The PDK used here is ASAP7 with modified .lib files: the timing, capacitance and power values were changed, while the .lef, .gds and wire RC files are unchanged. All results below are for the modified .lib, and differ from what the original PDK gives.

$ cat src/rtl/jpeg_pkg.sv
// Shared JPEG pipeline types: coefficient widths, block geometry and the quantizer-sequencer states.
package jpeg_pkg;
  localparam int CW       = 14;
  localparam int QW       = 10;
  localparam int BLK_SIZE = 64;

  typedef logic signed [CW-1:0] coef_t;
  typedef logic signed [QW-1:0] qcoef_t;
  typedef logic [5:0]           pos_t;

  typedef enum logic {ST_INIT, ST_RUN} state_t;
endpackage

$ cat src/rtl/quant_ctrl.sv
// Quantizer sequencer: indexes the 8x8 quantizer per coefficient and frames blocks; 2-cycle latency.
// Two-entry pipeline; in_ready drops only while both stages are full and downstream stalls.
module quant_ctrl #(
  parameter int CW    = jpeg_pkg::CW,
  parameter int QW    = jpeg_pkg::QW,
  parameter int BLK_W = 16
) (
  input  logic                 clk,
  input  logic                 reset,
  input  logic                 flush,
  input  logic                 err_clr,
  input  logic                 in_valid,
  output logic                 in_ready,
  input  logic signed [CW-1:0] in_y,
  input  logic signed [CW-1:0] in_cb,
  input  logic signed [CW-1:0] in_cr,
  input  logic                 in_last,
  output logic                 q_reset,
  output logic signed [CW-1:0] q_y_in,
  output logic signed [CW-1:0] q_cb_in,
  output logic signed [CW-1:0] q_cr_in,
  output logic [2:0]           q_x,
  output logic [2:0]           q_y,
  input  logic signed [QW-1:0] q_y_out,
  input  logic signed [QW-1:0] q_cb_out,
  input  logic signed [QW-1:0] q_cr_out,
  output logic                 out_valid,
  input  logic                 out_ready,
  output logic signed [QW-1:0] out_y,
  output logic signed [QW-1:0] out_cb,
  output logic signed [QW-1:0] out_cr,
  output logic                 out_first,
  output logic                 out_last,
  output logic [BLK_W-1:0]     blk_cnt,
  output logic                 sync_err
);
  import jpeg_pkg::*;

  localparam pos_t LAST_POS = pos_t'(BLK_SIZE - 1);

  state_t state, state_nxt;
  logic   run;

  pos_t                 pos;
  pos_t                 s0_pos;
  logic                 s0_vld, s0_first, s0_last;
  logic signed [CW-1:0] s0_y, s0_cb, s0_cr;
  logic                 s1_vld;

  logic in_fire, s1_load, out_fire, pos_is_last, align_err;

  always_ff @(posedge clk) begin
    if (reset) state <= ST_INIT;
    else       state <= state_nxt;
  end

  always_comb begin
    state_nxt = state;
    run       = 1'b0;
    case (state)
      ST_INIT: state_nxt = ST_RUN;
      ST_RUN:  run = 1'b1;
    endcase
  end

  assign q_reset     = reset | ~run;
  assign s1_load     = s0_vld & (~s1_vld | out_ready);
  assign in_ready    = run & ~reset & ~flush & (~s0_vld | s1_load);
  assign in_fire     = in_valid & in_ready;
  assign out_fire    = s1_vld & out_ready;
  assign out_valid   = s1_vld;
  assign pos_is_last = (pos == LAST_POS);
  // Framing comes from our own counter; upstream in_last only checks alignment (or forces an early end).
  assign align_err   = in_fire & (in_last ^ pos_is_last);

  always_ff @(posedge clk) begin
    if (reset || flush) begin
      pos <= '0;
    end else if (in_fire) begin
      pos <= in_last ? '0 : pos + 6'd1;
    end
  end

  always_ff @(posedge clk) begin
    if (reset) begin
      s0_vld   <= 1'b0;
      s0_y     <= '0;
      s0_cb    <= '0;
      s0_cr    <= '0;
      s0_pos   <= '0;
      s0_first <= 1'b0;
      s0_last  <= 1'b0;
    end else begin
      if (flush)        s0_vld <= 1'b0;
      else if (in_fire) s0_vld <= 1'b1;
      else if (s1_load) s0_vld <= 1'b0;
      if (in_fire) begin
        s0_y     <= in_y;
        s0_cb    <= in_cb;
        s0_cr    <= in_cr;
        s0_pos   <= pos;
        s0_first <= (pos == '0);
        s0_last  <= pos_is_last | in_last;
      end
    end
  end

  assign q_y_in  = s0_y;
  assign q_cb_in = s0_cb;
  assign q_cr_in = s0_cr;
  assign q_x     = s0_pos[5:3];
  assign q_y     = s0_pos[2:0];

  always_ff @(posedge clk) begin
    if (reset) begin
      s1_vld    <= 1'b0;
      out_y     <= '0;
      out_cb    <= '0;
      out_cr    <= '0;
      out_first <= 1'b0;
      out_last  <= 1'b0;
    end else if (flush) begin
      s1_vld <= 1'b0;
    end else if (s1_load) begin
      s1_vld    <= 1'b1;
      out_y     <= q_y_out;
      out_cb    <= q_cb_out;
      out_cr    <= q_cr_out;
      out_first <= s0_first;
      out_last  <= s0_last;
    end else if (out_ready) begin
      s1_vld <= 1'b0;
    end
  end

  always_ff @(posedge clk) begin
    if (reset)                blk_cnt <= '0;
    else if (out_fire && out_last) blk_cnt <= blk_cnt + 1'b1;
  end

  // A new misalignment in the same cycle as err_clr must not be lost.
  always_ff @(posedge clk) begin
    if (reset)          sync_err <= 1'b0;
    else if (align_err) sync_err <= 1'b1;
    else if (err_clr)   sync_err <= 1'b0;
  end
endmodule

$ cat config.mk
export PLATFORM = asap7
export DESIGN_NAME = quant_ctrl
export DESIGN_NICKNAME = d
export VERILOG_FILES = /design/src/rtl/jpeg_pkg.sv /design/src/rtl/quant_ctrl.sv
export SDC_FILE = /design/constraint.sdc
export NUM_CORES = 1
export LEC_CHECK = 0
export BUFFER_PORTS_ARGS = -buffer_cell BUFx2_ASAP7_75t_R
export CAP_MARGIN = 20
export CORE_MARGIN = 2
export CORE_UTILIZATION = 51
export CORNER = TC
export CTS_BUF_LIST = BUFx8_ASAP7_75t_R BUFx16f_ASAP7_75t_R
export DETAILED_ROUTE_END_ITERATION = 7
export PLACE_DENSITY = 0.81
export RECOVER_POWER = 100
export SYNTH_ARGS = -nofsm -noshare
export SYNTH_HDL_FRONTEND = slang
export SYNTH_SLANG_ARGS = --single-unit
export TC_NLDM_LIB_FILES = /design/modified/asap7sc7p5t_AO_RVT_TT_nldm_211120.lib /design/modified/asap7sc7p5t_INVBUF_RVT_TT_nldm_220122.lib /design/modified/asap7sc7p5t_OA_RVT_TT_nldm_211120.lib /design/modified/asap7sc7p5t_SIMPLE_RVT_TT_nldm_211120.lib /design/modified/asap7sc7p5t_SEQ_RVT_TT_nldm_220123.lib
$ cat constraint.sdc
# times in ps, capacitances in fF
create_clock -name clk -period 460 [get_ports clk]
set_input_delay 46 -clock clk [delete_from_list [all_inputs] [get_ports clk]]
set_output_delay 46 -clock clk [all_outputs]
set_load 1 [all_outputs]
$ cat asap7_excerpts/config.mk
# Excerpt of asap7/config.mk
# The design's config.mk overrides what is set with ?=.
export DONT_USE_CELLS          = *x1p*_ASAP7* *xp*_ASAP7*
export DONT_USE_CELLS          += SDF* ICG*
export PLACE_DENSITY ?= 0.60
export MIN_ROUTING_LAYER       ?= M2
export MIN_CLK_ROUTING_LAYER   ?= M4
export MAX_ROUTING_LAYER       ?= M7
$ cat asap7_excerpts/tech.lef
# Excerpt of asap7/lef/asap7_tech_1x_201209.lef
LAYER M1
  TYPE ROUTING ;
  DIRECTION VERTICAL ;
  PITCH 0.036 ;
  WIDTH 0.018 ;
END M1
LAYER M2
  TYPE ROUTING ;
  DIRECTION HORIZONTAL ;
  WIDTH 0.018 ;
  PITCH 0.045 0.036 ;
END M2
LAYER M3
  TYPE ROUTING ;
  DIRECTION VERTICAL ;
  PITCH 0.036 ;
  WIDTH 0.018 ;
END M3
LAYER M4
  TYPE ROUTING ;
  DIRECTION HORIZONTAL ;
  PITCH 0.048 ;
  WIDTH 0.024 ;
END M4
LAYER M5
  TYPE ROUTING ;
  DIRECTION VERTICAL ;
  PITCH 0.048 ;
  WIDTH 0.024 ;
END M5
LAYER M6
  TYPE ROUTING ;
  DIRECTION HORIZONTAL ;
  PITCH 0.064 ;
  WIDTH 0.032 ;
END M6
LAYER M7
  TYPE ROUTING ;
  DIRECTION VERTICAL ;
  PITCH 0.064 ;
  WIDTH 0.032 ;
  TYPE ROUTING ;
  DIRECTION VERTICAL ;
END M7
# Excerpt of asap7/lef/asap7sc7p5t_28_R_1x_220121a.lef
SITE asap7sc7p5t
  CLASS CORE ;
  SIZE 0.054 BY 0.270 ;
END asap7sc7p5t
$ cat asap7_excerpts/setRC.tcl
# Excerpt of asap7/setRC.tcl
# kohm/um and fF/um, for estimates until the routed wires are extracted.
set_layer_rc -layer M2 -resistance 4.62311E-02 -capacitance 1.84542E-01
set_layer_rc -layer M3 -resistance 3.63251E-02 -capacitance 1.53955E-01
set_layer_rc -layer M4 -resistance 2.03083E-02 -capacitance 1.89434E-01
set_layer_rc -layer M5 -resistance 1.93005E-02 -capacitance 1.71593E-01
set_layer_rc -layer M6 -resistance 1.18619E-02 -capacitance 1.76146E-01
set_layer_rc -layer M7 -resistance 1.25311E-02 -capacitance 1.47030E-01
set_wire_rc -signal -resistance 3.23151E-02 -capacitance 1.73323E-01
set_wire_rc -clock -resistance 5.13971E-02 -capacitance 1.44549E-01
$ cat asap7_excerpts/modified/cells.lib
/* modified .lib: these are not the original PDK's values */
/* Excerpt of the modified library that the flow read. It holds, for a selection of cell families,
   the type with the most instances after synthesis (run 1). It also covers part of the worst setup
   path after synthesis (run 1). Some of that path's arcs have their delay table, with only the
   index points near the path's slews and loads. The other tables are samples, cut to their first
   index points. Units and nominal conditions, the same in each file, are given once. Other cells,
   attributes and tables are omitted. */
/* /design/modified/asap7sc7p5t_AO_RVT_TT_nldm_211120.lib (modified) */
library (asap7sc7p5t_AO_RVT_TT_nldm_211120) {
  delay_model : table_lookup;
  capacitive_load_unit (1,ff);
  leakage_power_unit : "1pW";
  time_unit : "1ps";
  voltage_unit : "1V";
  nom_voltage : 0.7;
  lu_table_template (delay_template_7x7_x1) {
    variable_1 : input_net_transition;
    variable_2 : total_output_net_capacitance;
  }
  cell (AOI21x1_ASAP7_75t_R) {
    area : 0.11664;
    leakage_power () {
      value : 195.517;
    }
    pin (Y) {
      direction : output;
      function : "(!A1 * !B) + (!A2 * !B)";
      max_capacitance : 23.04;
      timing () {
        related_pin : "A2";
        timing_sense : negative_unate;
        timing_type : combinational;
        cell_rise (delay_template_7x7_x1) {
          index_1 ("10, 20, 40, 80");
          index_2 ("0.36, 0.72");
          values ( \
            "17.0423, 19.4132", \
            "20.8234, 23.5742", \
            "26.1761, 29.5196", \
            "33.4743, 37.9461" \
          );
        }
      }
    }
    pin (A1) {
      direction : input;
      capacitance : 1.16815;
    }
    pin (A2) {
      direction : input;
      capacitance : 1.01145;
    }
    pin (B) {
      direction : input;
      capacitance : 1.19109;
    }
  }
}
/* /design/modified/asap7sc7p5t_INVBUF_RVT_TT_nldm_220122.lib (modified) */
library (asap7sc7p5t_INVBUF_RVT_TT_nldm_211120) {
  lu_table_template (delay_template_7x7_x1) {
    variable_1 : input_net_transition;
    variable_2 : total_output_net_capacitance;
  }
  power_lut_template (power_template_7x7_x1) {
    variable_1 : input_transition_time;
    variable_2 : total_output_net_capacitance;
  }
  cell (BUFx2_ASAP7_75t_R) {
    area : 0.0729;
    leakage_power () {
      value : 182.811;
    }
    pin (Y) {
      direction : output;
      function : "A";
      max_capacitance : 92.16;
      timing () {
        related_pin : "A";
        timing_sense : positive_unate;
        timing_type : combinational;
        cell_rise (delay_template_7x7_x1) {
          index_1 ("5, 10");
          index_2 ("1.44, 2.88");
          values ( \
            "20.3955, 24.3887", \
            "22.5365, 26.4457" \
          );
        }
      }
    }
    pin (A) {
      direction : input;
      capacitance : 0.68922;
    }
  }
  cell (INVx1_ASAP7_75t_R) {
    area : 0.04374;
    leakage_power () {
      value : 140.687;
    }
    pin (Y) {
      direction : output;
      function : "!A";
      max_capacitance : 46.08;
      timing () {
        related_pin : "A";
        timing_sense : negative_unate;
        timing_type : combinational;
        cell_rise (delay_template_7x7_x1) {
          index_1 ("5, 10");
          index_2 ("0.72, 1.44, 2.88");
          values ( \
            "7.52879, 10.727, 16.9773", \
            "9.4823, 12.6613, 18.8711" \
          );
        }
      }
      internal_power () {
        related_pin : "A";
        rise_power (power_template_7x7_x1) {
          index_1 ("5, 10");
          index_2 ("0.72, 1.44, 2.88");
          values ( \
            "0.155617, 0.159689, 0.16244", \
            "0.148783, 0.152625, 0.153801" \
          );
        }
      }
    }
    pin (A) {
      direction : input;
      capacitance : 0.632327;
    }
  }
}
/* /design/modified/asap7sc7p5t_OA_RVT_TT_nldm_211120.lib (modified) */
library (asap7sc7p5t_OA_RVT_TT_nldm_211120) {
  lu_table_template (delay_template_7x7_x1) {
    variable_1 : input_net_transition;
    variable_2 : total_output_net_capacitance;
  }
  power_lut_template (power_template_7x7_x1) {
    variable_1 : input_transition_time;
    variable_2 : total_output_net_capacitance;
  }
  cell (OA211x2_ASAP7_75t_R) {
    area : 0.11664;
    leakage_power () {
      value : 259.851;
    }
    pin (Y) {
      direction : output;
      function : "(A1 * B * C) + (A2 * B * C)";
      max_capacitance : 92.16;
      timing () {
        related_pin : "A1";
        timing_sense : positive_unate;
        timing_type : combinational;
        cell_rise (delay_template_7x7_x1) {
          index_1 ("5, 10, 20");
          index_2 ("1.44, 2.88, 5.76");
          values ( \
            "31.5195, 36.5357, 44.9107", \
            "33.2077, 38.2302, 46.5953", \
            "36.916, 41.9203, 50.2607" \
          );
        }
      }
      internal_power () {
        related_pin : "C";
        when : "(!A1 * A2 * B)";
        rise_power (power_template_7x7_x1) {
          index_1 ("5, 10");
          index_2 ("1.44, 2.88");
          values ( \
            "0.277326, 0.286435", \
            "0.274421, 0.283735" \
          );
        }
      }
    }
    pin (A1) {
      direction : input;
      capacitance : 0.575949;
    }
    pin (A2) {
      direction : input;
      capacitance : 0.609951;
    }
    pin (B) {
      direction : input;
      capacitance : 0.464698;
    }
    pin (C) {
      direction : input;
      capacitance : 0.477256;
    }
  }
}
/* /design/modified/asap7sc7p5t_SIMPLE_RVT_TT_nldm_211120.lib (modified) */
library (asap7sc7p5t_SIMPLE_RVT_TT_nldm_211120) {
  lu_table_template (delay_template_7x7_x1) {
    variable_1 : input_net_transition;
    variable_2 : total_output_net_capacitance;
  }
  cell (AND3x1_ASAP7_75t_R) {
    area : 0.08748;
    leakage_power () {
      value : 215.626;
    }
    pin (Y) {
      direction : output;
      function : "(A * B * C)";
      max_capacitance : 46.08;
      timing () {
        related_pin : "A";
        timing_sense : positive_unate;
        timing_type : combinational;
        cell_rise (delay_template_7x7_x1) {
          index_1 ("5, 10, 20");
          index_2 ("0.72, 1.44, 2.88");
          values ( \
            "22.5603, 26.4562, 33.1188", \
            "23.895, 27.8396, 34.4257", \
            "26.8471, 30.6782, 37.3293" \
          );
        }
      }
    }
    pin (A) {
      direction : input;
      capacitance : 0.589755;
    }
    pin (B) {
      direction : input;
      capacitance : 0.553015;
    }
    pin (C) {
      direction : input;
      capacitance : 0.55229;
    }
  }
  cell (NAND2x1_ASAP7_75t_R) {
    area : 0.08748;
    leakage_power () {
      value : 172.435;
    }
    pin (Y) {
      direction : output;
      function : "(!A) + (!B)";
      max_capacitance : 46.08;
      timing () {
        related_pin : "A";
        timing_sense : negative_unate;
        timing_type : combinational;
        cell_rise (delay_template_7x7_x1) {
          index_1 ("5, 10");
          index_2 ("0.72, 1.44");
          values ( \
            "13.2827, 17.0769", \
            "15.4784, 19.3971" \
          );
        }
      }
    }
    pin (A) {
      direction : input;
      capacitance : 1.51498;
    }
    pin (B) {
      direction : input;
      capacitance : 1.51521;
    }
  }
  cell (NOR2x1_ASAP7_75t_R) {
    area : 0.08748;
    leakage_power () {
      value : 135.404;
    }
    pin (Y) {
      direction : output;
      function : "(!A * !B)";
      max_capacitance : 46.08;
      timing () {
        related_pin : "A";
        timing_sense : negative_unate;
        timing_type : combinational;
        cell_rise (delay_template_7x7_x1) {
          index_1 ("5, 10");
          index_2 ("0.72, 1.44");
          values ( \
            "9.02126, 11.7484", \
            "10.4828, 13.2314" \
          );
        }
      }
    }
    pin (A) {
      direction : input;
      capacitance : 1.27173;
    }
    pin (B) {
      direction : input;
      capacitance : 1.29182;
    }
  }
  cell (OR2x2_ASAP7_75t_R) {
    area : 0.08748;
    leakage_power () {
      value : 193.74;
    }
    pin (Y) {
      direction : output;
      function : "(A) + (B)";
      max_capacitance : 92.16;
    }
    pin (A) {
      direction : input;
      capacitance : 0.765143;
    }
    pin (B) {
      direction : input;
      capacitance : 0.786354;
    }
  }
  cell (OR3x1_ASAP7_75t_R) {
    area : 0.08748;
    pin (Y) {
      direction : output;
      function : "(A) + (B) + (C)";
      max_capacitance : 46.08;
      timing () {
        related_pin : "B";
        timing_sense : positive_unate;
        timing_type : combinational;
        cell_fall (delay_template_7x7_x1) {
          index_1 ("20, 40, 80, 160");
          index_2 ("0.72, 1.44, 2.88");
          values ( \
            "47.0685, 52.5209, 61.5412", \
            "53.8785, 59.3973, 68.4917", \
            "64.1305, 69.9309, 79.3449", \
            "79.3514, 85.5532, 95.4188" \
          );
        }
      }
    }
    pin (A) {
      direction : input;
      capacitance : 0.893179;
    }
    pin (B) {
      direction : input;
      capacitance : 0.835124;
    }
    pin (C) {
      direction : input;
      capacitance : 0.835555;
    }
  }
  cell (OR5x1_ASAP7_75t_R) {
    area : 0.11664;
    pin (Y) {
      direction : output;
      function : "(A) + (B) + (C) + (D) + (E)";
      max_capacitance : 46.08;
      timing () {
        related_pin : "C";
        timing_sense : positive_unate;
        timing_type : combinational;
        cell_fall (delay_template_7x7_x1) {
          index_1 ("40, 80, 160");
          index_2 ("1.44, 2.88");
          values ( \
            "82.9669, 93.9947", \
            "92.8772, 104.238", \
            "107.58, 119.25" \
          );
        }
      }
    }
    pin (A) {
      direction : input;
      capacitance : 0.780158;
    }
    pin (B) {
      direction : input;
      capacitance : 0.709197;
    }
    pin (C) {
      direction : input;
      capacitance : 0.706689;
    }
    pin (D) {
      direction : input;
      capacitance : 0.70764;
    }
    pin (E) {
      direction : input;
      capacitance : 0.763975;
    }
  }
  cell (OR5x2_ASAP7_75t_R) {
    area : 0.13122;
    pin (Y) {
      direction : output;
      function : "(A) + (B) + (C) + (D) + (E)";
      max_capacitance : 92.16;
      timing () {
        related_pin : "C";
        timing_sense : positive_unate;
        timing_type : combinational;
        cell_fall (delay_template_7x7_x1) {
          index_1 ("40, 80");
          index_2 ("5.76, 11.52");
          values ( \
            "111.887, 131.576", \
            "122.964, 142.719" \
          );
        }
      }
    }
    pin (A) {
      direction : input;
      capacitance : 0.780829;
    }
    pin (B) {
      direction : input;
      capacitance : 0.708912;
    }
    pin (C) {
      direction : input;
      capacitance : 0.706127;
    }
    pin (D) {
      direction : input;
      capacitance : 0.70842;
    }
    pin (E) {
      direction : input;
      capacitance : 0.764351;
    }
  }
  cell (XNOR2x2_ASAP7_75t_R) {
    area : 0.16038;
    leakage_power () {
      value : 302.767;
    }
    pin (Y) {
      direction : output;
      function : "(A * B) + (!A * !B)";
      max_capacitance : 92.16;
      timing () {
        related_pin : "A";
        timing_sense : positive_unate;
        timing_type : combinational;
        when : "B";
        cell_rise (delay_template_7x7_x1) {
          index_1 ("5, 10, 20");
          index_2 ("1.44, 2.88");
          values ( \
            "25.0254, 29.2488", \
            "26.3449, 30.5677", \
            "28.914, 33.1229" \
          );
        }
      }
    }
    pin (A) {
      direction : input;
      capacitance : 1.12828;
    }
    pin (B) {
      direction : input;
      capacitance : 1.0908;
    }
  }
}
/* /design/modified/asap7sc7p5t_SEQ_RVT_TT_nldm_220123.lib (modified) */
library (asap7sc7p5t_SEQ_RVT_TT_nldm_220123) {
  lu_table_template (delay_template_7x7) {
    variable_1 : input_net_transition;
    variable_2 : total_output_net_capacitance;
  }
  power_lut_template (passive_power_template_7x1) {
    variable_1 : input_transition_time;
  }
  cell (DFFHQNx1_ASAP7_75t_R) {
    area : 0.2916;
    leakage_power () {
      value : 535.287;
    }
    pin (QN) {
      direction : output;
      function : "IQN";
      max_capacitance : 46.08;
      timing () {
        related_pin : "CLK";
        timing_sense : non_unate;
        timing_type : rising_edge;
        cell_fall (delay_template_7x7) {
          index_1 ("5, 10, 20");
          index_2 ("1.44, 2.88, 5.76");
          values ( \
            "60.2486, 70.1444, 84.9317", \
            "62.3161, 72.2129, 87.0007", \
            "66.2109, 76.1056, 90.8971" \
          );
        }
      }
    }
    pin (CLK) {
      direction : input;
      capacitance : 0.583925;
      internal_power () {
        when : "(!D * !QN)";
        fall_power (passive_power_template_7x1) {
          index_1 ("5, 10");
          values ( \
            "0.958308, 0.952576" \
          );
        }
      }
    }
    pin (D) {
      direction : input;
      capacitance : 0.687351;
    }
    ff (IQN,IQNN) {
      clocked_on : "CLK";
      next_state : "!D";
    }
  }
}
(results with the modified .lib)
# Use of the excerpt's cells after synthesis (run 1)
# cell_type count total_area_um2
set synth_cells_by_type {}
lappend synth_cells_by_type {DFFHQNx1 108 31.493}
lappend synth_cells_by_type {INVx1 104 4.549}
lappend synth_cells_by_type {OA211x2 89 10.381}
lappend synth_cells_by_type {OR2x2 49 4.287}
lappend synth_cells_by_type {NAND2x1 41 3.587}
lappend synth_cells_by_type {BUFx2 31 2.260}
lappend synth_cells_by_type {OR3x1 15 1.312}
lappend synth_cells_by_type {AND3x1 8 0.700}
lappend synth_cells_by_type {AOI21x1 6 0.700}
lappend synth_cells_by_type {XNOR2x2 4 0.642}
lappend synth_cells_by_type {OR5x1 3 0.350}
lappend synth_cells_by_type {NOR2x1 2 0.175}
lappend synth_cells_by_type {OR5x2 1 0.131}
lappend synth_cells_by_type {{types not in the excerpt (10)} 40 4.345}
lappend synth_cells_by_type {total 501 64.910}

# Slew, load and delay along the worst setup path after synthesis (run 1)
# OpenSTA, ideal clock, no wires.
dict set report synth_path_start {
  kind {register to register}
  launch_clock_arrival_ps 0.0
}
# cell_type pins edges in_slew_ps output_load_fF arc_delay_ps
set synth_arcs {}
lappend synth_arcs {DFFHQNx1 {CLK to QN} {rise to fall} 0.0 4.53 76.6}
lappend synth_arcs {OR5x1 {C to Y} {fall to fall} 54.0 2.37 93.7}
lappend synth_arcs {OR5x2 {C to Y} {fall to fall} 43.4 6.39 115.0}
lappend synth_arcs {OR3x1 {B to Y} {fall to fall} 58.1 1.01 60.8}
lappend synth_arcs {AOI21x1 {A2 to Y} {fall to rise} 22.8 0.69 24.1}
dict set report synth_capture {
  arrival_time_ps 370.1
  required_time_ps 439.9
  setup_slack_ps 69.8
}

(results with the modified .lib)
==> impl_summary.txt, run 1 <==
----------------------------------------------------
[Global route]
  Maximum number of pins on one net before global-route repair ... between 60 and 70
  Global-route wire length before repair ... 2290 µm
  Residual overflow from global routing ... 0
  All-layer global routing usage ... 0.0769
  Vias in the first global route ... about 4600

[Detailed routing]
  Wire length per cell ... just under 2 µm
  Count of routing violations after the opening detailed-route iteration ... ~120
  Drt total wl ... roughly 1500 µm
  Count of vias placed by the detailed router ... between 4000 and 5000
  Vias per Instance ... roughly 6.4
  Routed Antenna Nets ... 0
  Number of detailed-routing iterations run before antenna repair ... 4
  # DRC ... 0

[Synth]
  Synth Flop Type ... DFFHQNx1_ASAP7_75t_R
  Sequential element share of the synthesized area ... 0.485
  Synthesized area per cell ... between 0.1 and 0.15 µm²
  Nets in the synthesized netlist ... 580
  Count of cell types in the netlist ... 23
  Cell area after technology mapping ... between 60 and 70 µm²
  Post-Synthesis Cells ... roughly 500
  Number of warnings printed during yosys synthesis ... 1
  Seq cells post-synth ... ~110
  Async SR Flop Fraction ... 0

[Clocking]
  Sink Count ... ~110
  Clock transition at the register clock pins on the worst setup and hold paths after CTS ... between 20 and 30 ps
  Clock tree from TritonCTS ... built
  Clock buffer depth ... 2
  Setup bufs post-CTS ... 0
  Hold-fix buffers at CTS ... 0
  Clock root buffer master ... BUFx8_ASAP7_75t_R
  Clock insertion delay at the later pin of the skew report ... between 70 and 80 ps
  Inserted Clock Buffers ... 9
  Post-cts repair resize count ... 0
  Level count of the clock H-tree ... 3

[Critical path]
  Kind of cell adding the most delay to the critical path ... simple AND/OR/NAND/NOR gates
  Internal reg-to-reg setup slack ... approximately 33 ps
  Critical path startpoint category ... flip-flop
  Maximum cell stage delay along the critical path ... 122 ps
  Cell chain of the critical path ... OR5x1, OR5x1, OR3x1, AOI21x1
  Arrival time worst endpoint ... 479 ps
  Number of cells on the worst reg-to-reg path ... 4
  Cell with the largest stage delay on the worst path ... OR5x1_ASAP7_75t_R
  Critical Path Fanout Max ... 6
  Worst r2r src ... blk_cnt[6]$_SDFFE_PP0P_
  Cell repeated most along the worst path ... OR5x1_ASAP7_75t_R
  CP Capture Point ... blk_cnt[15]$_SDFFE_PP0P_
  Total buffers and inverters traversed by the critical path ... 0
  CP Capture Type ... flip-flop
  Req. time, crit path ... 512 ps
  Start point of the critical path ... blk_cnt[6]$_SDFFE_PP0P_
  Setup Crit Path Kind ... reg -> reg
  Cell count along the critical path ... 4
  Reg-to-reg critical path endpoint ... blk_cnt[15]$_SDFFE_PP0P_

[Floorplanning]
  Full die area ... between 200 and 250 µm²
  Core area ... around 120 µm²
  Die Y ... 15.3 µm
  Top Ports ... ~180
  FP Rows ... just over 40
  Initial core utilization ... 0.525
  Die Width ... between 15 and 20 µm

[Layout]
  Commonest non-fill, non-tap cells in the layout ... 181 x BUFx2_ASAP7_75t_R, 108 x DFFHQNx1_ASAP7_75t_R, 106 x INVx1_ASAP7_75t_R, 89 x OA211x2_ASAP7_75t_R, 49 x OR2x2_ASAP7_75t_R
  Signed area change from the synthesized netlist to the final layout ... 24.1%
  Number of nets in the layout ... around 740
  Most frequent standard cell in the layout excluding fill and tap cells ... BUFx2_ASAP7_75t_R
  N_diodes ... 0
  Share of layout cells above drive strength 1 ... 0.526
  Layout fillers ... roughly 660

[Run status]
  Failing checks ... slew limit
  Run status ... finished with violations

[STA]
  Number of failing setup endpoints in the final timing report ... 0
  Max-slew violation count ... 57
  Worst rel slew slack ... -0.173
  Post-layout minimum cycle time ... around 430 ps
  Maximum achievable frequency ... between 2000 and 2500 MHz
  RSZ-0062 raised after global routing ... no
  Hold violation total from the final report ... 0
  Slew at the pin with the worst max-slew slack ... approximately 380 ps
  Final hold slack ... 11.5 ps
  Final clock period utilization by the worst path ... 0.928
  Setup TNS ... 0 ps
  Setup Skew ... roughly 4.4 ps

[Power and ir drop]
  Power per Cell Area ... around 9100 nW/µm²
  Leak pwr ... roughly 150 nW
  Maximum VDD drop ... between 6 and 7 mV

[Placed design]
  HPWL after detailed placement ... about 1100 µm
  Input/output buffers ... ~180
  Routability congestion estimate ... between 0.5 and 0.6

[Flow run]
  Number of max-capacitance violations reported ... 0

[Worst hold path]
  Tightest Hold Check Type ... in -> reg

----------------------------------------------------
## metal layers
metal	wire [µm]	GRT usage	vias up	share of wire
M1	-	-	1957	-
M2	520	0.155	2435	0.35
M3	601	0.129	325	0.40
M4	243	0.0552	105	0.16
M5	120	0.0445	0	0.081
M6	0	0	0	0
M7	0	0	-	0
## power breakdown
| group | total [mW] | internal (mW) | switching [mW] |
|---|---|---|---|
| clock | 0.207 | 0.0980 | 0.109 |
| combinational | 0.0516 | 0.0309 | 0.0205 |
| sequential | 0.475 | 0.473 | 0.00216 |
| total | 0.734 | 0.602 | 0.131 |
## kinds of logic after synthesis
group,after synthesis,synth area share
AOI/OAI and AO/OA,116,0.208
xor gates and xnor gates,4,0.00988
buffers and inverters,136,0.106
DFF,108,0.485
and+or+nand+nor,137,0.191
## metrics by stage
| step | setup WS (ps) | cells | total power [mW] | utilization | cell area, µm² |
|---|---|---|---|---|---|
| 4_1_cts | 44.7 | 751 | 0.737 | 0.652 | 80.7 |
| 3_3_place_gp | 61.6 | 735 | 0.547 | 0.636 | 78.6 |
| 5_1_grt | 19.2 | 751 | 0.747 | 0.651 | 80.5 |
| 3_5_place_dp | 53.5 | 735 | 0.547 | 0.636 | 78.6 |
| 2_1_floorplan | 69.8 | 501 | 0.523 | - | 64.9 |
| 6_report | 33.3 | 751 | 0.734 | 0.651 | 80.5 |
## how the worst min path moves through the flow
stage,startpoint,endpoint,slack (ps),depth (start not counted)
2_1_floorplan,in_last,s0_last$_SDFFE_PP0P_,60,1
3_3_place_gp,blk_cnt[7]$_SDFFE_PP0P_,blk_cnt[7]$_SDFFE_PP0P_,86,1
3_5_place_dp,blk_cnt[7]$_SDFFE_PP0P_,blk_cnt[7]$_SDFFE_PP0P_,90,1
4_1_cts,q_cr_out[3],out_cr[3]$_SDFFE_PP0P_,9,2
5_1_grt,q_cr_out[2],out_cr[2]$_SDFFE_PP0P_,6,2
6_report,in_last,s0_last$_SDFFE_PP0P_,12,2
## Yosys cell counts, drive strengths merged, types with 6 or more instances
master  instances  area (µm²)
AND2            7       0.612
AND3            8       0.700
AOI21           6       0.700
BUF            31        2.26
DFFHQN        108        31.5
INV           105        4.61
NAND2          41        3.59
OA211          89        10.4
OAI21          16        1.87
OR2            49        4.29
OR3            15        1.31
OR4             7       0.729
## area by class of cell
cell class / instances / area, µm² / area share
flip-flops and latches: 108 / 31.5 / 0.391
multi-input cells: 257 / 26.5 / 0.330
repair buffers: 183 / 13.4 / 0.167
inverters: 105 / 4.61 / 0.0572
well taps: 82 / 2.39 / 0.0297
clock buffers: 9 / 1.57 / 0.0196
clock inverters: 7 / 0.496 / 0.00616
## sequential cells by signal, indices dropped and copies added (netlist names), 10 cells and up
register,cells
q_y_in,14
blk_cnt,16
out_cb,10
out_y,10
q_cr_in,14
out_cr,10
q_cb_in,14
Note: power is estimated with default switching activity, not from simulation.
==> run 2: changes to the inputs <==
--- a/config.mk
+++ b/config.mk
@@ -5,12 +5,13 @@
 export SDC_FILE = /design/constraint.sdc
 export NUM_CORES = 1
 export LEC_CHECK = 0
-export BUFFER_PORTS_ARGS = -buffer_cell BUFx2_ASAP7_75t_R
+export BUFFER_PORTS_ARGS = -buffer_cell BUFx4_ASAP7_75t_R
 export CAP_MARGIN = 20
 export CORE_MARGIN = 2
 export CORE_UTILIZATION = 51
 export CORNER = TC
 export CTS_BUF_LIST = BUFx8_ASAP7_75t_R BUFx16f_ASAP7_75t_R
+export CTS_CLUSTER_SIZE = 14
 export DETAILED_ROUTE_END_ITERATION = 7
 export PLACE_DENSITY = 0.81
 export RECOVER_POWER = 100
==> constraint.sdc (replaced) <==
# times in ps, capacitances in fF
create_clock -name clk -period 395 [get_ports clk]
set_input_delay 39.5 -clock clk [delete_from_list [all_inputs] [get_ports clk]]
set_output_delay 39.5 -clock clk [all_outputs]
set_load 1 [all_outputs]
(results with the modified .lib)
==> run 2 against run 1 <==
  * The flow now finishes without violations
  * Critical path depth unchanged
  * Wire length up 4.0%
  * Clock skew increased by 0.45 ps
  * Power increased by 20%
  * Critical endpoint is now blk_cnt[12]$_SDFFE_PP0P_
  * Largest power group unchanged
  * Highest routed layer unchanged
==> impl_summary.txt, run 2 (synthesis gave the netlist of run 1 again) <==
----------------------------------------------------
[Run status]
  Run status ... finished, final reports clean

[Global route]
  All-layer global routing usage ... 0.0804
  Maximum number of pins on one net before global-route repair ... between 60 and 70
  Vias in the first global route ... 4791
  Residual overflow from global routing ... 0
  Global-route wire length before repair ... ~2400 µm

[STA]
  RSZ-0062 raised after global routing ... no
  Worst rel slew slack ... 0.169
  Number of failing setup endpoints in the final timing report ... 0
  Maximum achievable frequency ... roughly 2600 MHz
  Post-layout minimum cycle time ... between 300 and 400 ps
  Minimum setup slack in the final design ... 11.9 ps
  Hold violation total from the final report ... 0
  Max-slew violation count ... 0
  Setup TNS ... 0 ps
  Final clock period utilization by the worst path ... 0.970
  Slew at the pin with the worst max-slew slack ... ~270 ps
  Setup Skew ... between 4 and 5 ps

[Critical path]
  Reg-to-reg critical path endpoint ... blk_cnt[12]$_SDFFE_PP0P_
  Maximum cell stage delay along the critical path ... 105 ps
  Cell with the largest stage delay on the worst path ... OR5x2_ASAP7_75t_R
  Start point of the critical path ... blk_cnt[8]$_SDFFE_PP0P_
  Cell chain of the critical path ... OR5x1, OR5x2, OR3x1, AOI21x1
  Critical Path Fanout Max ... 5
  Internal reg-to-reg setup slack ... 12 ps
  Worst r2r src ... blk_cnt[8]$_SDFFE_PP0P_
  Critical path startpoint category ... flip-flop
  Req. time, crit path ... around 450 ps
  CP Capture Type ... flip-flop
  Arrival time worst endpoint ... 436 ps
  Number of cells on the worst reg-to-reg path ... 4
  Setup Crit Path Kind ... reg -> reg

[Floorplanning]
  Initial core utilization ... 0.525
  Full die area ... around 230 µm²
  Core area ... about 120 µm²
  Die Y ... roughly 15 µm
  FP Rows ... 41
  Die Width ... ~15 µm
  Top Ports ... about 180

[Detailed routing]
  Vias per Instance ... ~6.5
  Count of vias placed by the detailed router ... 4965
  Wire length per cell ... about 2.0 µm
  Drt total wl ... between 1500 and 2000 µm
  # DRC ... 0
  Count of routing violations after the opening detailed-route iteration ... between 100 and 150
  Number of detailed-routing iterations run before antenna repair ... 4
  Routed Antenna Nets ... 0

[Power and ir drop]
  Leak pwr ... around 170 nW
  Fraction of power consumed by combinational cells ... 0.087
  Power per Cell Area ... between 10000 and 15000 nW/µm²
  Switching fraction of total power ... 0.182
  Clock network fraction of total power ... 0.284
  Maximum VDD drop ... 6.53 mV
  Internal power ... 0.720 mW
  Part of the total power dissipated in sequential elements ... 0.629
  NetSw ... between 0.15 and 0.2 mW

[Placed design]
  Input/output buffers ... 178
  Worst slack after detailed placement ... roughly 15 ps
  Routability congestion estimate ... about 0.54
  HPWL after detailed placement ... roughly 1200 µm

[Flow run]
  Number of max-capacitance violations reported ... 0

[Clocking]
  Post-cts repair resize count ... 0
  Hold-fix buffers at CTS ... 0
  Clock tree from TritonCTS ... built
  Setup bufs post-CTS ... 0
  Clock root buffer master ... BUFx8_ASAP7_75t_R
  Sink Count ... approximately 110
  Level count of the clock H-tree ... 3
  Clock buffer depth ... 2
  Clock insertion delay at the later pin of the skew report ... 72 ps
  Inserted Clock Buffers ... 9
  Clock transition at the register clock pins on the worst setup and hold paths after CTS ... about 25 ps

[Layout]
  Number of nets in the layout ... between 700 and 800
  N_diodes ... 0
  Commonest non-fill, non-tap cells in the layout ... 178 x BUFx4_ASAP7_75t_R, 108 x DFFHQNx1_ASAP7_75t_R, 105 x INVx1_ASAP7_75t_R, 89 x OA211x2_ASAP7_75t_R, 49 x OR2x2_ASAP7_75t_R
  Most flop-heavy register ... blk_cnt
  Signed area change from the synthesized netlist to the final layout ... 34.7%
  Most frequent standard cell in the layout excluding fill and tap cells ... BUFx4_ASAP7_75t_R
  Share of layout cells above drive strength 1 ... 0.539
  Number of flip-flops in the largest register ... 16

[Worst hold path]
  Worst min-delay path endpoint ... blk_cnt[15]$_SDFFE_PP0P_
  Tightest Hold Check Type ... in -> reg
  Hold path startpoint ... reset
  Hold path depth ... 2

----------------------------------------------------
[run 2: cell count changes in the layout (fill, tap and decap cells not counted), moves of 2 or more]
cell	delta
BUFx6f_ASAP7_75t_R	+2
BUFx2_ASAP7_75t_R	-171
INVx3_ASAP7_75t_R	-2
BUFx3_ASAP7_75t_R	+4
BUFx4_ASAP7_75t_R	+178
[run 2: cell type report]
type	count	area [µm²]
repair buffers	197	20.2
inverters	105	4.61
flip-flops and latches	108	31.5
clock inverters	7	0.612
multi-input cells	257	26.6
fillers	634	36.3
well taps	82	2.39
clock buffers	9	1.57
[run 2: critical path, delay by kind of cell (launching register included)]
| family | cells | cell delay [ps] |
|---|---|---|
| AND/OR/NAND/NOR | 3 | 263 |
| flip-flops | 1 | 76 |
| AO/OA/AOI/OAI | 1 | 25 |
[run 2: metal layers]
metal	up-vias	share of wire	global-route usage	wire, µm
M6	0	0	0	0
M4	93	0.15	0.0558	233
M3	332	0.41	0.137	630
M5	0	0.083	0.0459	128
M7	-	0	0	0
M2	2555	0.36	0.163	552
M1	1985	-	-	-
[run 2: per-stage QoR]
| step | instance area [µm²] | power [mW] | util | hold slack [ps] | std cells |
|---|---|---|---|---|---|
| floorplan | 64.9 | 0.609 | - | 53.5 | 501 |
| global placement | 85.6 | 0.654 | 0.692 | 82.6 | 749 |
| detailed placement | 85.6 | 0.654 | 0.692 | 83.1 | 749 |
| CTS | 87.8 | 0.883 | 0.709 | 1.47 | 765 |
| global route | 87.4 | 0.894 | 0.707 | 0.835 | 765 |
| finish | 87.4 | 0.879 | 0.707 | 2.91 | 765 |
[run 2: worst max path at each step]
stage	slack, ps	to	cells after the start
finish	12	blk_cnt[12]$_SDFFE_PP0P_	4
global route	2	blk_cnt[15]$_SDFFE_PP0P_	4
CTS	8	blk_cnt[12]$_SDFFE_PP0P_	4
detailed placement	15	blk_cnt[12]$_SDFFE_PP0P_	4
global placement	20	blk_cnt[15]$_SDFFE_PP0P_	4
floorplan	5	blk_cnt[12]$_SDFFE_PP0P_	4
[run 2: power groups by stage]
stage	combinational [mW]	sequential (mW)	clock [mW]
final	0.0765	0.553	0.250
after global routing	0.0794	0.553	0.262
after CTS	0.0776	0.553	0.252
after detailed placement	0.0774	0.577	0
after global placement	0.0768	0.577	0
after floorplan	0.0323	0.576	0
==> run 3: changes to the inputs <==
--- a/config.mk
+++ b/config.mk
@@ -7,7 +7,6 @@
 export LEC_CHECK = 0
 export BUFFER_PORTS_ARGS = -buffer_cell BUFx4_ASAP7_75t_R
 export CAP_MARGIN = 20
-export CORE_MARGIN = 2
 export CORE_UTILIZATION = 51
 export CORNER = TC
 export CTS_BUF_LIST = BUFx8_ASAP7_75t_R BUFx16f_ASAP7_75t_R
(results with the modified .lib)
==> run 3 against run 2 <==
  * Worst hold slack improved by 5.7 ps
  * Design area hardly changed
  * Global-route usage increased by 1.6 points
  * Largest cell class unchanged
  * First-iteration DRC count up 14%
  * Wire length down 10%
  * Flip-flop and latch count unchanged
  * Power down 0.25%
  * Register-to-register slack improved by 3 ps
  * Maximum frequency up 0.88%
  * Non-clock buffer count grew 4
  * Cell count rose by 0.52%
==> impl_summary.txt, run 3 (synthesis gave the netlist of run 1 again) <==
----------------------------------------------------
[Run status]
  Run status ... finished, final reports clean

[Layout]
  N_diodes ... 0
  Storage element area ... between 30 and 40 µm²
  Share of layout cells above drive strength 1 ... 0.544
  Number of flip-flops in the largest register ... 16
  Final design instance area without fill ... roughly 87 µm²
  Total area of multi-input combinational cells ... ~27 µm²
  Number of nets in the layout ... approximately 760
  Commonest non-fill, non-tap cells in the layout ... 178 x BUFx4_ASAP7_75t_R, 108 x DFFHQNx1_ASAP7_75t_R, 103 x INVx1_ASAP7_75t_R, 89 x OA211x2_ASAP7_75t_R, 49 x OR2x2_ASAP7_75t_R
  Layout fillers ... ~650
  Fin util ... 0.703
  Most frequent standard cell in the layout excluding fill and tap cells ... BUFx4_ASAP7_75t_R
  Most flop-heavy register ... blk_cnt
  Final cell count without fillers ... a little under 800
  Signed area change from the synthesized netlist to the final layout ... 34.6%

[Power and ir drop]
  Total chip power ... 0.877 mW
  Leak pwr ... roughly 170 nW
  Maximum VDD drop ... around 8.9 mV
  Power per Cell Area ... 10000 nW/µm²

[Floorplanning]
  FP Rows ... approximately 40
  Top Ports ... 179
  Die Width ... roughly 13 µm
  Core area ... about 120 µm²
  Full die area ... 176 µm²
  Initial core utilization ... 0.522
  Die Y ... ~13 µm

[Placed design]
  Post-place instance area ... 85.4 µm²
  Input/output buffers ... around 180
  Routability congestion estimate ... 0.541
  HPWL after detailed placement ... 1060 µm
  Cell Count Post-Placement ... roughly 750

[Worst hold path]
  Tightest Hold Check Type ... in -> reg

[Clocking]
  Inserted Clock Buffers ... 9
  Clock insertion delay at the later pin of the skew report ... about 72 ps
  Clock buffer depth ... 2
  Hold-fix buffers at CTS ... 0
  Clock transition at the register clock pins on the worst setup and hold paths after CTS ... 26 ps
  Clock root buffer master ... BUFx8_ASAP7_75t_R
  Level count of the clock H-tree ... 3
  Setup bufs post-CTS ... 0
  Sink Count ... 108
  Post-cts repair resize count ... 0
  Clock tree from TritonCTS ... built

[Critical path]
  Total buffers and inverters traversed by the critical path ... 1
  Setup Crit Path Kind ... reg -> reg
  Cell chain of the critical path ... OR3x1, NAND3x1, BUFx6f, OR2x2, OA211x2
  Req. time, crit path ... between 400 and 500 ps
  Critical path startpoint category ... flip-flop
  Kind of cell adding the most delay to the critical path ... simple AND/OR/NAND/NOR gates
  Critical Path Fanout Max ... 30
  Maximum cell stage delay along the critical path ... 83 ps
  Cell with the largest stage delay on the worst path ... DFFHQNx1_ASAP7_75t_R
  Arrival time worst endpoint ... roughly 440 ps
  CP Capture Type ... flip-flop

[Detailed routing]
  M2 routed wirelength after detailed routing ... about 490 µm
  Vias per Instance ... 6.44
  Count of routing violations after the opening detailed-route iteration ... roughly 150
  Routed Antenna Nets ... 0
  Uppermost layer routed ... M5
  Wire length per cell ... between 1.5 and 2 µm
  Routed wire length on M4 ... 196 µm
  Number of detailed-routing iterations run before antenna repair ... 2
  Drt total wl ... ~1400 µm
  Count of vias placed by the detailed router ... 4953
  # DRC ... 0
  M3 wirelength from detailed routing ... about 630 µm

[STA]
  Post-layout minimum cycle time ... around 380 ps
  Max-slew violation count ... 0
  Maximum achievable frequency ... around 2600 MHz
  Number of failing setup endpoints in the final timing report ... 0
  Setup TNS ... 0 ps
  Hold violation total from the final report ... 0
  Worst rel slew slack ... 0.310
  Setup Skew ... between 5 and 6 ps
  Slew at the pin with the worst max-slew slack ... roughly 220 ps
  RSZ-0062 raised after global routing ... no
  Final clock period utilization by the worst path ... 0.962

[Global route]
  Maximum number of pins on one net before global-route repair ... 57
  Global-route wire length before repair ... ~2200 µm
  Vias in the first global route ... 4801
  Residual overflow from global routing ... 0
  All-layer global routing usage ... 0.0966

[Flow run]
  Number of max-capacitance violations reported ... 0

----------------------------------------------------
## run 3: cell count changes in the layout (fill, tap and decap cells not counted)
cell                delta
INVx5_ASAP7_75t_R      -1
INVx4_ASAP7_75t_R      +1
BUFx3_ASAP7_75t_R      +4
BUFx2_ASAP7_75t_R      +2
INVx1_ASAP7_75t_R      -2
BUFx6f_ASAP7_75t_R     -1
INVx2_ASAP7_75t_R      +2
BUFx24_ASAP7_75t_R     -1
## run 3: cell type report
class | count | share of cell area
inverter | 105 | 0.0529
multi-input combinational | 257 | 0.304
sequential | 108 | 0.360
tap | 82 | 0.0274
timing repair buffer | 201 | 0.230
clock inverter | 7 | 0.00701
clock buffer | 9 | 0.0180
## run 3: layer usage
layer  vias up  track usage
M2        2536        0.202
M3         329        0.177
M7           -            0
M6           0            0
M1        1993            -
M4          95       0.0622
M5           0       0.0392
## run 3: through the flow
stage	hold WS, ps	setup slack (ps)
after global placement	83.0	28.3
final	8.63	15.2
after CTS	0.238	17.9
after global routing	4.45	5.80
after detailed placement	83.0	24.8
after floorplan	53.5	4.78
## run 3: worst register-to-register path, stage delays in order (launching register included)
cell,delay [ps]
DFFHQNx1_ASAP7_75t_R,83
OR3x1_ASAP7_75t_R,80
NAND3x1_ASAP7_75t_R,54
BUFx6f_ASAP7_75t_R,49
OR2x2_ASAP7_75t_R,64
OA211x2_ASAP7_75t_R,34
## run 3: power by group
part | switching (mW) | internal, mW | total [mW]
combinational | 0.0243 | 0.0514 | 0.0758
sequential | 0.00242 | 0.551 | 0.553
clock | 0.132 | 0.117 | 0.248
## run 3: worst paths after layout
kind,end,slack [ps],startpoint,cells past startpoint
max reg2reg,q_y_in[0]$_SDFFE_PP0P_,15,out_valid$_SDFFE_PP0P_,5
min reg2reg,out_first$_SDFFE_PP0P_,91,s0_first$_SDFFE_PP0P_,2
max,q_y_in[0]$_SDFFE_PP0P_,15,out_valid$_SDFFE_PP0P_,5
min,s0_last$_SDFFE_PP0P_,9,in_last,2
